`src/rtl/seg_scan_ctrl.sv`:
```
// Two-digit seven-segment scan scheduler: time-shares one hex decoder between
// both digits, inserts dark gaps between digits and snapshots both values per frame.
module seg_scan_ctrl #(
   parameter int DWELL_CYC = 24000,
   parameter int BLANK_CYC = 240,
   parameter int CNT_W     = 16
) (
   input  logic       clk,
   input  logic       reset,
   input  logic       en,
   input  logic [3:0] dig0_val,
   input  logic [3:0] dig1_val,
   output logic [3:0] nib_out,
   output logic       sel,
   output logic [1:0] an_n,
   output logic       frame_tick
);

   typedef enum logic [2:0] {IDLE, SHOW0, GAP0, SHOW1, GAP1} state_t;

   localparam bit             HAS_GAP    = (BLANK_CYC > 0);
   localparam logic [CNT_W-1:0] DWELL_LAST = CNT_W'(DWELL_CYC - 1);
   localparam logic [CNT_W-1:0] BLANK_LAST = HAS_GAP ? CNT_W'(BLANK_CYC - 1) : '0;

   state_t           state;
   logic [CNT_W-1:0] cnt;
   logic [3:0]       shadow0;
   logic [3:0]       shadow1;

   // NOTE: every register here is state, so all assignments are non-blocking.
   always_ff @(posedge clk or posedge reset) begin
      if (reset) begin
         state      <= IDLE;
         cnt        <= '0;
         shadow0    <= 4'h0;
         shadow1    <= 4'h0;
         nib_out    <= 4'h0;
         sel        <= 1'b0;
         an_n       <= 2'b11;
         frame_tick <= 1'b0;
      end else begin
         frame_tick <= 1'b0;
         cnt        <= cnt + CNT_W'(1);
         if (state != IDLE && !en) begin
            // Abandon the partial frame; shadows keep their last snapshot.
            state <= IDLE;
            cnt   <= '0;
            an_n  <= 2'b11;
            sel   <= 1'b0;
         end else begin
            case (state)
               IDLE: begin
                  cnt <= '0;
                  if (en) begin
                     shadow0 <= dig0_val;
                     shadow1 <= dig1_val;
                     nib_out <= dig0_val;
                     sel     <= 1'b0;
                     if (HAS_GAP) begin
                        state <= GAP1;
                        an_n  <= 2'b11;
                     end else begin
                        state      <= SHOW0;
                        an_n       <= 2'b10;
                        frame_tick <= 1'b1;
                     end
                  end
               end
               SHOW0: begin
                  if (cnt == DWELL_LAST) begin
                     cnt     <= '0;
                     sel     <= 1'b1;
                     nib_out <= shadow1;
                     if (HAS_GAP) begin
                        state <= GAP0;
                        an_n  <= 2'b11;
                     end else begin
                        state <= SHOW1;
                        an_n  <= 2'b01;
                     end
                  end
               end
               GAP0: begin
                  if (cnt == BLANK_LAST) begin
                     cnt   <= '0;
                     state <= SHOW1;
                     an_n  <= 2'b01;
                  end
               end
               SHOW1: begin
                  if (cnt == DWELL_LAST) begin
                     // Frame boundary: take a fresh, untorn pair of digit values.
                     cnt     <= '0;
                     shadow0 <= dig0_val;
                     shadow1 <= dig1_val;
                     nib_out <= dig0_val;
                     sel     <= 1'b0;
                     if (HAS_GAP) begin
                        state <= GAP1;
                        an_n  <= 2'b11;
                     end else begin
                        state      <= SHOW0;
                        an_n       <= 2'b10;
                        frame_tick <= 1'b1;
                     end
                  end
               end
               GAP1: begin
                  if (cnt == BLANK_LAST) begin
                     cnt        <= '0;
                     state      <= SHOW0;
                     an_n       <= 2'b10;
                     frame_tick <= 1'b1;
                  end
               end
               default: begin
                  state <= IDLE;
                  cnt   <= '0;
                  an_n  <= 2'b11;
                  sel   <= 1'b0;
               end
            endcase
         end
      end
   end

endmodule

```
`config.mk`:
```
export PLATFORM = asap7
export DESIGN_NAME = seg_scan_ctrl
export DESIGN_NICKNAME = d
export VERILOG_FILES = /design/src/rtl/seg_scan_ctrl.sv
export SDC_FILE = /design/constraint.sdc
export NUM_CORES = 1
export LEC_CHECK = 0
export CORE_ASPECT_RATIO = 0.7
export CORE_UTILIZATION = 50
export CORNER = TC
export CTS_CLUSTER_SIZE = 8
export DETAILED_ROUTE_END_ITERATION = 8
export DONT_BUFFER_PORTS = 1
export PLACE_DENSITY = 0.79
export SETUP_SLACK_MARGIN = 2.0
export SYNTH_ARGS = -nofsm -noshare
export SYNTH_HDL_FRONTEND = slang
export SYNTH_SLANG_ARGS = --single-unit
```
`constraint.sdc`:
```
# times in ps, capacitances in fF
create_clock -name clk -period 430 [get_ports clk]
set_input_delay 21.5 -clock clk [delete_from_list [all_inputs] [get_ports clk]]
set_output_delay 21.5 -clock clk [all_outputs]
set_load 1 [all_outputs]
```
Word-level counts from Yosys, hierarchy flattened
Cells that the tools add are included.
Word-level totals
  bits in latches: 0
  flip-flop bits (word level): 31
  input port bits: 11
  bits in read-only memories: 0
  memories kept: 0
  memory bits (writable): 0
Operators by class
  add/sub/neg operators: 1
  multipliers: 0
  order comparisons: 0
  shift-type cells: 0
  eq/ne operators: 16
  divide/modulo/power cells: 0
  reductions and logical operators: 13
  muxes and demuxes: 32
  bitwise logic cells: 1
Operator list (count)
  16-bit 2-to-1 mux: 3
  16-bit case mux with 2 select lines: 1
  4-bit 2-to-1 mux: 5
  3-bit 2-to-1 mux: 6
  16-bit by 1-bit adder with 16-bit output (second input constant): 1
  16-bit by 15-bit equality test with 1-bit output (second input constant): 1
  16-bit by 8-bit equality test with 1-bit output (second input constant): 1
  3-bit != test (second input constant): 5
  3-bit case mux with 5 select lines: 1
  4-bit case mux with 3 select lines: 1
  4-bit AND reduction: 3
  2-bit 2-to-1 mux: 5
  5-bit AND reduction: 2
  2-bit case mux with 4 select lines: 1
  4-bit case mux with 2 select lines: 1
  1-bit 2-to-1 mux: 7
  3-bit by 2-bit equality test with 1-bit output (second input constant): 2
  2-bit != test (second input constant): 3
  3-bit nonzero test: 2
  1-bit case mux with 4 select lines: 1
  2-bit OR reduction: 2
  3-bit by 1-bit equality test with 1-bit output (second input constant): 1
  3-bit equality test (second input constant): 1
  3-bit zero test: 1
  other kinds (6): 6

Depth between registers and ports, before layout
Gate-level depths: netlist of the first run.
  depth in word-level cells: 4
  gate-level depth with buffers: 8

Worst setup path after synthesis of the first run
OpenSTA, ideal clock, no wires.
  path kind: reg2reg
  start point: register cnt[0]
  end point: register state[2]
  arrival: 315.9 ps
  cell stages (with the launch flop): 9
  path buffers: 3
  slack: 105.6 ps
  required time: 421.5 ps
  cell sequence: DFFASRHQNx1 -> OR4x1 -> BUFx6f -> OR4x2 -> OA211x2 -> OR2x2 -> BUFx6f -> BUFx12f -> AO21x2
On the way
  cells in the longest elaborated chain, start to end: 3
  elaborated cells between the ends (all ways): 7
  classes of those cells: eq/ne: 6; reduce/logical: 1
RTL lines
  start, declared: line 26  | logic [CNT_W-1:0] cnt;
  start signal, assigned: line 43  | cnt <= cnt + CNT_W'(1);
  16-bit by 8-bit equality test with 1-bit output / 16-bit by 15-bit equality test with 1-bit output (equally long branches)
  3-bit != test (no line)
  5-bit AND reduction (no line) (*)
  end signal, assigned: line 86  | state <= SHOW1;
  end signal, assigned: line 111  | state <= SHOW0;
  end signal, assigned: line 117  | state <= IDLE;
  end, declared: line 25  | state_t state;
Mark *: on every way between the ends. The rest lies on a longest branch, timed or not.
A chain may end at the register's enable or synchronous reset.

Final worst setup path of the first run
  start point: register cnt[0]
  end point: register cnt[15]
On the way
  cells in the longest elaborated chain, start to end: 4
  elaborated cells between the ends (all ways): 7
  classes of those cells: add/sub: 1; eq/ne: 2; mux: 4
RTL lines
  16-bit by 1-bit adder with 16-bit output (tied with other cells): line 43
  16-bit 2-to-1 mux (on tied branches)
  16-bit case mux with 2 select lines (*): line 51  | case (state)
  16-bit 2-to-1 mux (*): line 44  | if (state != IDLE && !en) begin
Marked as above.

==> flow_summary_export.csv, run 1 <==
group,metric,value,unit
run_status,status,"complete, but fails checks",
run_status,violations,"negative hold slack",
setup_path,arrival,366,ps
synth,syn_area,24.9,um2
die,row_count,21,
setup_path,cp_slowest_stage_delay,80,ps
setup_path,cp-start-kind,"flop",
route,drc,0,
final_layout,area_growth,12.0,%
setup_path,r2r-start,"cnt[0]",
final_layout,fin_nets,214,
synth,synthAdderAreaFrac,0,
die,core,47.5,um2
route,wl,389,um
sta,max_slew_margin,0.564,
sta,final.setup.tns,0,ps
final_layout,drive_gt1_frac,0.299,
die,die_w,10.4,um
synth,syn-mean-instance-area,0.150,um2
placed_design,hpwl,301,um
hold_path,hold_path_class,"primary input to async pin",
final_layout,design_area,27.9,um2
clocking,cts_buffer_depth,2,
route,drt_iter0_markers,9,
route,wl_per_cell,1.58,um
sta,tightest_slew,139,ps
clocking,htree_num_levels,2,
setup_path,crit_path_start,"cnt[0]",
final_layout,num_antenna_cells,0,
sta,fin_crit_sh,0.777,
setup_path,cp_top_family,"simple AND/OR/NAND/NOR gates",
synth,synth_comb_area_leader,"simple AND/OR/NAND/NOR gates",
setup_path,crit_top_cell,"OR4x1",
synth,synth_compound_area_frac,0.158,
sta,min_period,334,ps
synth,yosysUniqueCellTypes,29,
setup_path,required,462,ps
synth,netlist_top_cells_area,"DFFASRHQNx1 47%, AND2x2 4.9%, AND3x1 4.6%",
die,start_util,0.526,
flow_run,maxCapViolations,0,
placed_design,place_congestion,0.527,
power_and_ir_drop,p_leak,18.3,nW
sta,worst_clock_skew,5.38,ps
clocking,path_clk_slew,30,ps
synth,synth_area_leader_cell,"DFFASRHQNx1",
sta,max_freq,2990,MHz
die,io_pins,19,
synth,synthCells,166,
synth,yosysSeqAreaShare,0.471,
setup_path,critPathBufInv,0,
final_layout,fin_cells,246,
placed_design,placed_cell_area,26.7,um2
placed_design,post-place-cells,232,
synth,yosys.area_share.simple,0.255,
synth,synthMostInstantiatedCell,"DFFASRHQNx1",
setup_path,worstSetupPathType,"flop to flop",
route,m4_length,42,um
sta,holdWs,-0.551,ps
global_route,grt.total_usage,0.0620,
setup_path,path_cells,"OR4x1 > OR5x1 > OR4x1 > XOR2x2 > AND2x2",
route,viasPerCell,6.57,
clocking,cts_root_buf,"BUFx2",
route,wl_m2,172,um
clocking,cts_setup_buffers,0,
global_route,gr-total-overflow,0,
setup_path,cp_slowest_cell,"DFFASRHQNx1",
clocking,clkSinkCount,31,
synth,synth-xor-area-share,0.0450,
setup_path,worst-path-max-fanout,8,
die,dieArea,82.6,um2
power_and_ir_drop,ir_drop,1.34,mV
synth,synth_flop_cell,"DFFASRHQNx1",
sta,setup_viol,0,
synth,yosys.area.top_type_share,0.471,
power_and_ir_drop,p_per_area,5260,nW/um2
route,dr.pass1.iters,3,
global_route,grt_pass1_wl,648,um
die,fp.dieH,7.91,um
sta,rsz0062_at_grt,"no",
synth,ys_ff_latch,31,
clocking,clk_latency,50,ps
route,num_vias,1615,
synth,async_flop_share,1.00,
setup_path,end_kind,"flop",
synth,ys_top_cells_by_count,"31 x DFFASRHQNx1, 20 x INVx1, 14 x AND2x2",
synth,yosysWarningCount,1,
clocking,cts_buffers,5,
route,ant_nets,0,
route,wl_m3,160,um
clocking,cts_tree,"built",
global_route,grt_pass1_vias,1385,
sta,hold_violations,1,
placed_design,port_buffers,0,
global_route,grt_max_degree,18,
sta,slew_violations,0,
[cells in the final DEF, fill, tap and decap left out, types with 9 or more instances in the layout]
master,instances
TIEHIx1,31
BUFx2,12
NAND2x1,9
OR3x1,11
DFFASRHQNx1,31
AND2x2,14
OA21x2,10
INVx1,20
AND3x1,13
[metal layers]
layer	track usage	part of all wire
M7	0	0
M6	0	0
M5	0.0200	0.036
M4	0.0194	0.11
M3	0.104	0.41
M2	0.163	0.44
[worst reg2reg max path, delay by kind of cell (launching register included)]
kind | cells | stage delay, ps
XOR/XNOR | 1 | 36
flip-flops | 1 | 80
AND/OR/NAND/NOR | 4 | 202
[per-stage QoR]
step	setup slack, ps	util	total power, mW
after floorplan	106	-	0.0906
after global placement	107	0.563	0.0905
after detailed placement	102	0.563	0.0906
after CTS	96.7	0.589	0.148
after global routing	88.6	0.589	0.151
final	96.1	0.589	0.147
[sequential cells by signal (all words and copies together) (netlist names)]
name	count
cnt	16
nib_out	4
shadow1	4
state	3
an_n	2
frame_tick	1
sel	1
[power by group]
group          switching (mW)  internal [mW]
Combinational          0.0142         0.0117
Clock                  0.0273         0.0295
Sequential            0.00227         0.0620
Total                  0.0438          0.103
[cell families after synthesis]
| group | count (synthesis) |
|---|---|
| AO/OA/AOI/OAI | 31 |
| buffers and inverters | 27 |
| flip-flops | 31 |
| AND/OR/NAND/NOR | 69 |
| XOR/XNOR | 7 |
| other | 1 |
[repair_timing]
| action | in CTS | in global routing |
|---|---|---|
| resized for setup | 0 | 0 |
| hold buffers | 6 | 0 |
| endpoints found under the hold margin | 27 | 0 |
[area by class of cell]
type,count,area [um2]
tap,42,1.22
fill,235,19.5
tie,31,1.36
timing repair buffer,7,0.525
multi-input combinational,107,11.4
inverter,20,0.875
sequential,31,11.8
clock buffer,8,0.787
[final timing paths]
check                      cells past startpoint  endpoint  slack, ps
setup / recovery                               5   cnt[15]         96
hold / removal                                 2    cnt[6]       -0.6
setup reg to reg                               5   cnt[15]         96
hold reg to reg                                1   an_n[0]         58
max in group asynchronous                      3   an_n[0]        326
min in group clk                               2  state[0]          3
Note: power is estimated with default switching activity, not from simulation.
==> run 2, diff against run 1 <==
- clock period: 430 -> 320 ps (I/O delays scaled with it)
==> flow_summary_export.csv, run 2 (synthesis results as in run 1) <==
group,metric,value,unit
run_status,status,"complete, no violations",
clocking,htree_num_levels,2,
final_layout,most-common-layout-cells,"31 x DFFASRHQNx1, 31 x TIEHIx1, 20 x INVx1",
final_layout,largest_register_ffs,16,
placed_design,place_congestion,0.530,
clocking,cts_root_buf,"BUFx2",
final_layout,num_antenna_cells,0,
clocking,cts_buffers,5,
die,dieArea,82.6,um2
sta,max_slew_margin,0.757,
final_layout,fin_nets,230,
sta,max_freq,3240,MHz
power_and_ir_drop,fin_total_pwr,181,uW
clocking,cts_buffer_depth,2,
die,fp.dieH,7.91,um
sta,setup_viol,0,
sta,final.setup.tns,0,ps
setup_path,arrival,355,ps
clocking,clkSinkCount,31,
global_route,grt_pass1_wl,678,um
route,wl_per_cell,1.54,um
setup_path,worst-path-max-fanout,17,
setup_path,reg2reg_depth,5,
global_route,gr-total-overflow,0,
final_layout,design_area,29.0,um2
sta,rsz0062_at_grt,"no",
route,drc,0,
route,wl,402,um
setup_path,crit_path_start,"cnt[2]",
sta,tightest_slew,77.7,ps
global_route,m2_usage,0.158,
placed_design,placed_cell_area,27.5,um2
sta,slew_violations,0,
final_layout,drive_gt1_frac,0.347,
power_and_ir_drop,p_per_area,6250,nW/um2
placed_design,port_buffers,0,
power_and_ir_drop,p_leak,20.4,nW
setup_path,end_kind,"flop",
setup_path,required,366,ps
route,viasPerCell,6.36,
die,start_util,0.526,
global_route,grt_max_degree,23,
die,io_pins,19,
sta,fin_crit_sh,0.963,
clocking,cts_tree,"built",
sta,min_period,308,ps
clocking,cts_resized,0,
placed_design,hpwl,297,um
power_and_ir_drop,ir_drop,1.58,mV
hold_path,hold_path_class,"primary input to flop",
setup_path,worstSetupPathType,"flop to flop",
route,num_vias,1660,
route,drt_iter0_markers,55,
hold_path,hp-start,"en",
global_route,top_usage_layer,"M2",
sta,worst_clock_skew,4.31,ps
die,row_count,21,
setup_path,cp-start-kind,"flop",
route,dr.pass1.iters,4,
clocking,path_clk_slew,30,ps
die,core,47.5,um2
route,ant_nets,0,
global_route,grtUsagem3,0.115,
final_layout,top_register,"cnt",
setup_path,r2r-start,"cnt[2]",
final_layout,multi_input_area,11.4,um2
die,die_w,10.4,um
final_layout,regArea,11.8,um2
final_layout,largest_registers,"cnt (16), nib_out (4), shadow1 (4)",
global_route,grt_use_m4,0.0214,
hold_path,whs_path_depth,2,
final_layout,fillers,245,
clocking,clk_latency,50,ps
sta,hold_violations,0,
flow_run,maxCapViolations,0,
global_route,grt.total_usage,0.0648,
final_layout,area_growth,16.2,%
global_route,grt_pass1_vias,1482,
-- run 2: changes by cell type in the layout (fill, tap and decap cells not counted), sizes merged --
cell / before / now
BUF: 15 / 29
INV: 20 / 21
-- run 2: path summary, 6_finish.rpt --
path	end	slack, ps
max in group asynchronous	an_n[0]	279
setup reg to reg	state[2]	12
hold reg to reg	an_n[0]	56
setup / recovery	state[2]	12
hold / removal	sel	3
min in group asynchronous	nib_out[1]	3
-- run 2: power by group --
| part | switching, mW | leakage (nW) | total, mW | internal [mW] |
|---|---|---|---|---|
| clock | 0.0380 | 0.486 | 0.0583 | 0.0203 |
| combinational | 0.0199 | 15.0 | 0.0370 | 0.0171 |
| sequential | 0.00263 | 4.90 | 0.0860 | 0.0833 |
-- run 2: routing by layer --
layer  routed length (um)  vias to the layer above
M5                     17                        0
M4                     45                       19
M1                      -                      632
M2                    162                      913
M6                      0                        0
M3                    177                       96
M7                      0                        -
-- run 2: worst max-delay path, stage by stage (launching register included) --
cell,delay (ps)
DFFASRHQNx1,66
OR4x1,56
OR4x2,59
OA211x2,40
OR2x2,44
AO21x2,34
-- run 2: cell type report --
type / instances / area share
well taps: 42 / 0.0423
multi-input cells: 107 / 0.394
inverters: 20 / 0.0302
tie cells: 31 / 0.0468
flip-flops and latches: 31 / 0.405
clock buffers: 6 / 0.0151
repair buffers: 23 / 0.0634
clock inverters: 1 / 0.00252
-- run 2: timing repair --
action                                  in CTS  in global routing
endpoints found under the setup margin       0                  4
hold buffers                                 9                  3
endpoints found under the hold margin       20                  3
setup buffers                                0                  1
-- run 2: per-stage QoR --
stage          cells  hold slack, ps   util  setup slack [ps]
2_1_floorplan    196            45.9      -             -1.28
3_3_place_gp     241            20.4  0.580              14.7
3_5_place_dp     241            20.5  0.580              12.8
4_1_cts          257            1.30  0.604              6.78
5_1_grt          261           0.269  0.611              3.44
6_report         261            2.55  0.611              11.7
==> run 3, diff against run 2 <==
- CORE_UTILIZATION: 50 -> 45
- PLACE_DENSITY: 0.79 -> 0.73
==> flow_summary_export.csv, run 3 (synthesis results as in run 1) <==
group,metric,value,unit
global_route,grt_max_degree,23,
route,wl,422,um
sta,setup_ws,14.0,ps
setup_path,critPathBufInv,1,
sta,tightest_slew,77.6,ps
route,drt_iter0_markers,23,
clocking,cts_buffer_depth,2,
sta,rsz0062_at_grt,"no",
sta,max_freq,3270,MHz
placed_design,post-place-ws,7.51,ps
route,wl_m3,177,um
final_layout,largest_register_ffs,16,
setup_path,cp_slowest_cell,"DFFASRHQNx1",
placed_design,port_buffers,0,
final_layout,most-common-layout-cells,"31 x DFFASRHQNx1, 31 x TIEHIx1, 20 x INVx1",
die,io_pins,19,
placed_design,place_congestion,0.527,
hold_path,hold_path_class,"primary input to async pin",
placed_design,placed_cell_area,27.7,um2
clocking,htree_num_levels,2,
flow_run,maxCapViolations,0,
final_layout,area_growth,17.7,%
setup_path,end_kind,"flop",
clocking,cts_buffers,5,
clocking,cts_tree,"built",
route,ant_nets,0,
die,die_w,10.9,um
die,row_count,22,
clocking,cts_root_buf,"BUFx2",
final_layout,num_antenna_cells,0,
final_layout,top_register,"cnt",
route,viasPerCell,6.13,
setup_path,worstSetupPathType,"flop to flop",
route,wl_per_cell,1.60,um
sta,worst_clock_skew,5.03,ps
route,m4_length,32,um
sta,setup_viol,0,
route,top_layer,"M5",
setup_path,arrival,341,ps
final_layout,drive_gt1_frac,0.350,
sta,final.setup.tns,0,ps
setup_path,cp-start-kind,"flop",
sta,max_slew_margin,0.758,
clocking,path_clk_slew,29,ps
setup_path,worst-path-max-fanout,5,
power_and_ir_drop,ir_drop,1.76,mV
die,start_util,0.474,
sta,min_period,306,ps
final_layout,fin_nets,230,
power_and_ir_drop,fin_total_pwr,196,uW
route,num_vias,1619,
sta,slew_violations,0,
final_layout,largest_registers,"cnt (16), nib_out (4), shadow1 (4)",
sta,fin_crit_sh,0.956,
setup_path,cp_top_family,"simple AND/OR/NAND/NOR gates",
power_and_ir_drop,p_per_area,6670,nW/um2
die,fp.dieH,8.23,um
route,drc,0,
global_route,grt.total_usage,0.0631,
global_route,grt_pass1_wl,708,um
power_and_ir_drop,p_leak,21.2,nW
route,wl_m2,190,um
setup_path,cp_slowest_stage_delay,82,ps
final_layout,design_area,29.4,um2
setup_path,path_cells,"OR4x1 > OR5x1 > BUFx3 > OR3x1 > NAND2x1 > AND3x1",
clocking,clkSinkCount,31,
setup_path,required,355,ps
route,dr.pass1.iters,4,
global_route,grt_pass1_vias,1506,
die,core,52.6,um2
die,dieArea,89.7,um2
placed_design,hpwl,309,um
sta,hold_violations,0,
clocking,clk_latency,51,ps
run_status,status,"complete, no violations",
global_route,gr-total-overflow,0,
==> run 3: through the flow <==
stage                     std cells  hold slack, ps  utilization
after floorplan                 196            45.9            -
after global placement          244            20.4        0.526
after detailed placement        244            20.4        0.526
after CTS                       262            1.27        0.553
after global routing            264           0.467        0.558
final                           264            2.95        0.558
==> run 3: routing by layer <==
layer | GRT usage | up-vias
M7 | 0 | -
M6 | 0 | 0
M5 | 0.0307 | 0
M4 | 0.0194 | 23
M3 | 0.101 | 75
M2 | 0.162 | 888
M1 | - | 633
==> run 3: repair_timing <==
action | CTS | global route
hold buffers | 9 | 1
setup buffers | 1 | 1
resized for setup | 0 | 2
endpoints found under the setup margin | 1 | 7
endpoints found under the hold margin | 20 | 1
pin swaps | 0 | 1
==> run 3: worst paths after layout <==
path / from / to / slack [ps] / depth (start not counted)
worst max-delay path: cnt[5] / cnt[14] / 14 / 6
worst min-delay path: reset / frame_tick / 3 / 4
worst max register to register: cnt[5] / cnt[14] / 14 / 6
worst min register to register: an_n[0] / an_n[0] / 56 / 1
max in group asynchronous: reset / an_n[1] / 279 / 4
min in group clk: dig0_val[3] / nib_out[3] / 3 / 3
==> run 3: worst reg2reg max path, stage by stage (launching register included) <==
cell and delay, ps:
DFFASRHQNx1 82, OR4x1 52, OR5x1 55, BUFx3 26, OR3x1 35, NAND2x1 15, AND3x1 26
==> run 3: layout make-up <==
class                      count  area, um2
fill                         306       23.2
inverter                      20      0.875
tie                           31       1.36
timing repair buffer          23       1.87
clock buffer                   8      0.714
tap                           44       1.28
sequential                    31       11.8
multi-input combinational    107       11.5
==> run 3: power by group <==
group	switching, mW	internal, mW	total, mW
registers	0.00273	0.0833	0.0861
clock network	0.0377	0.0349	0.0726
logic	0.0200	0.0172	0.0372
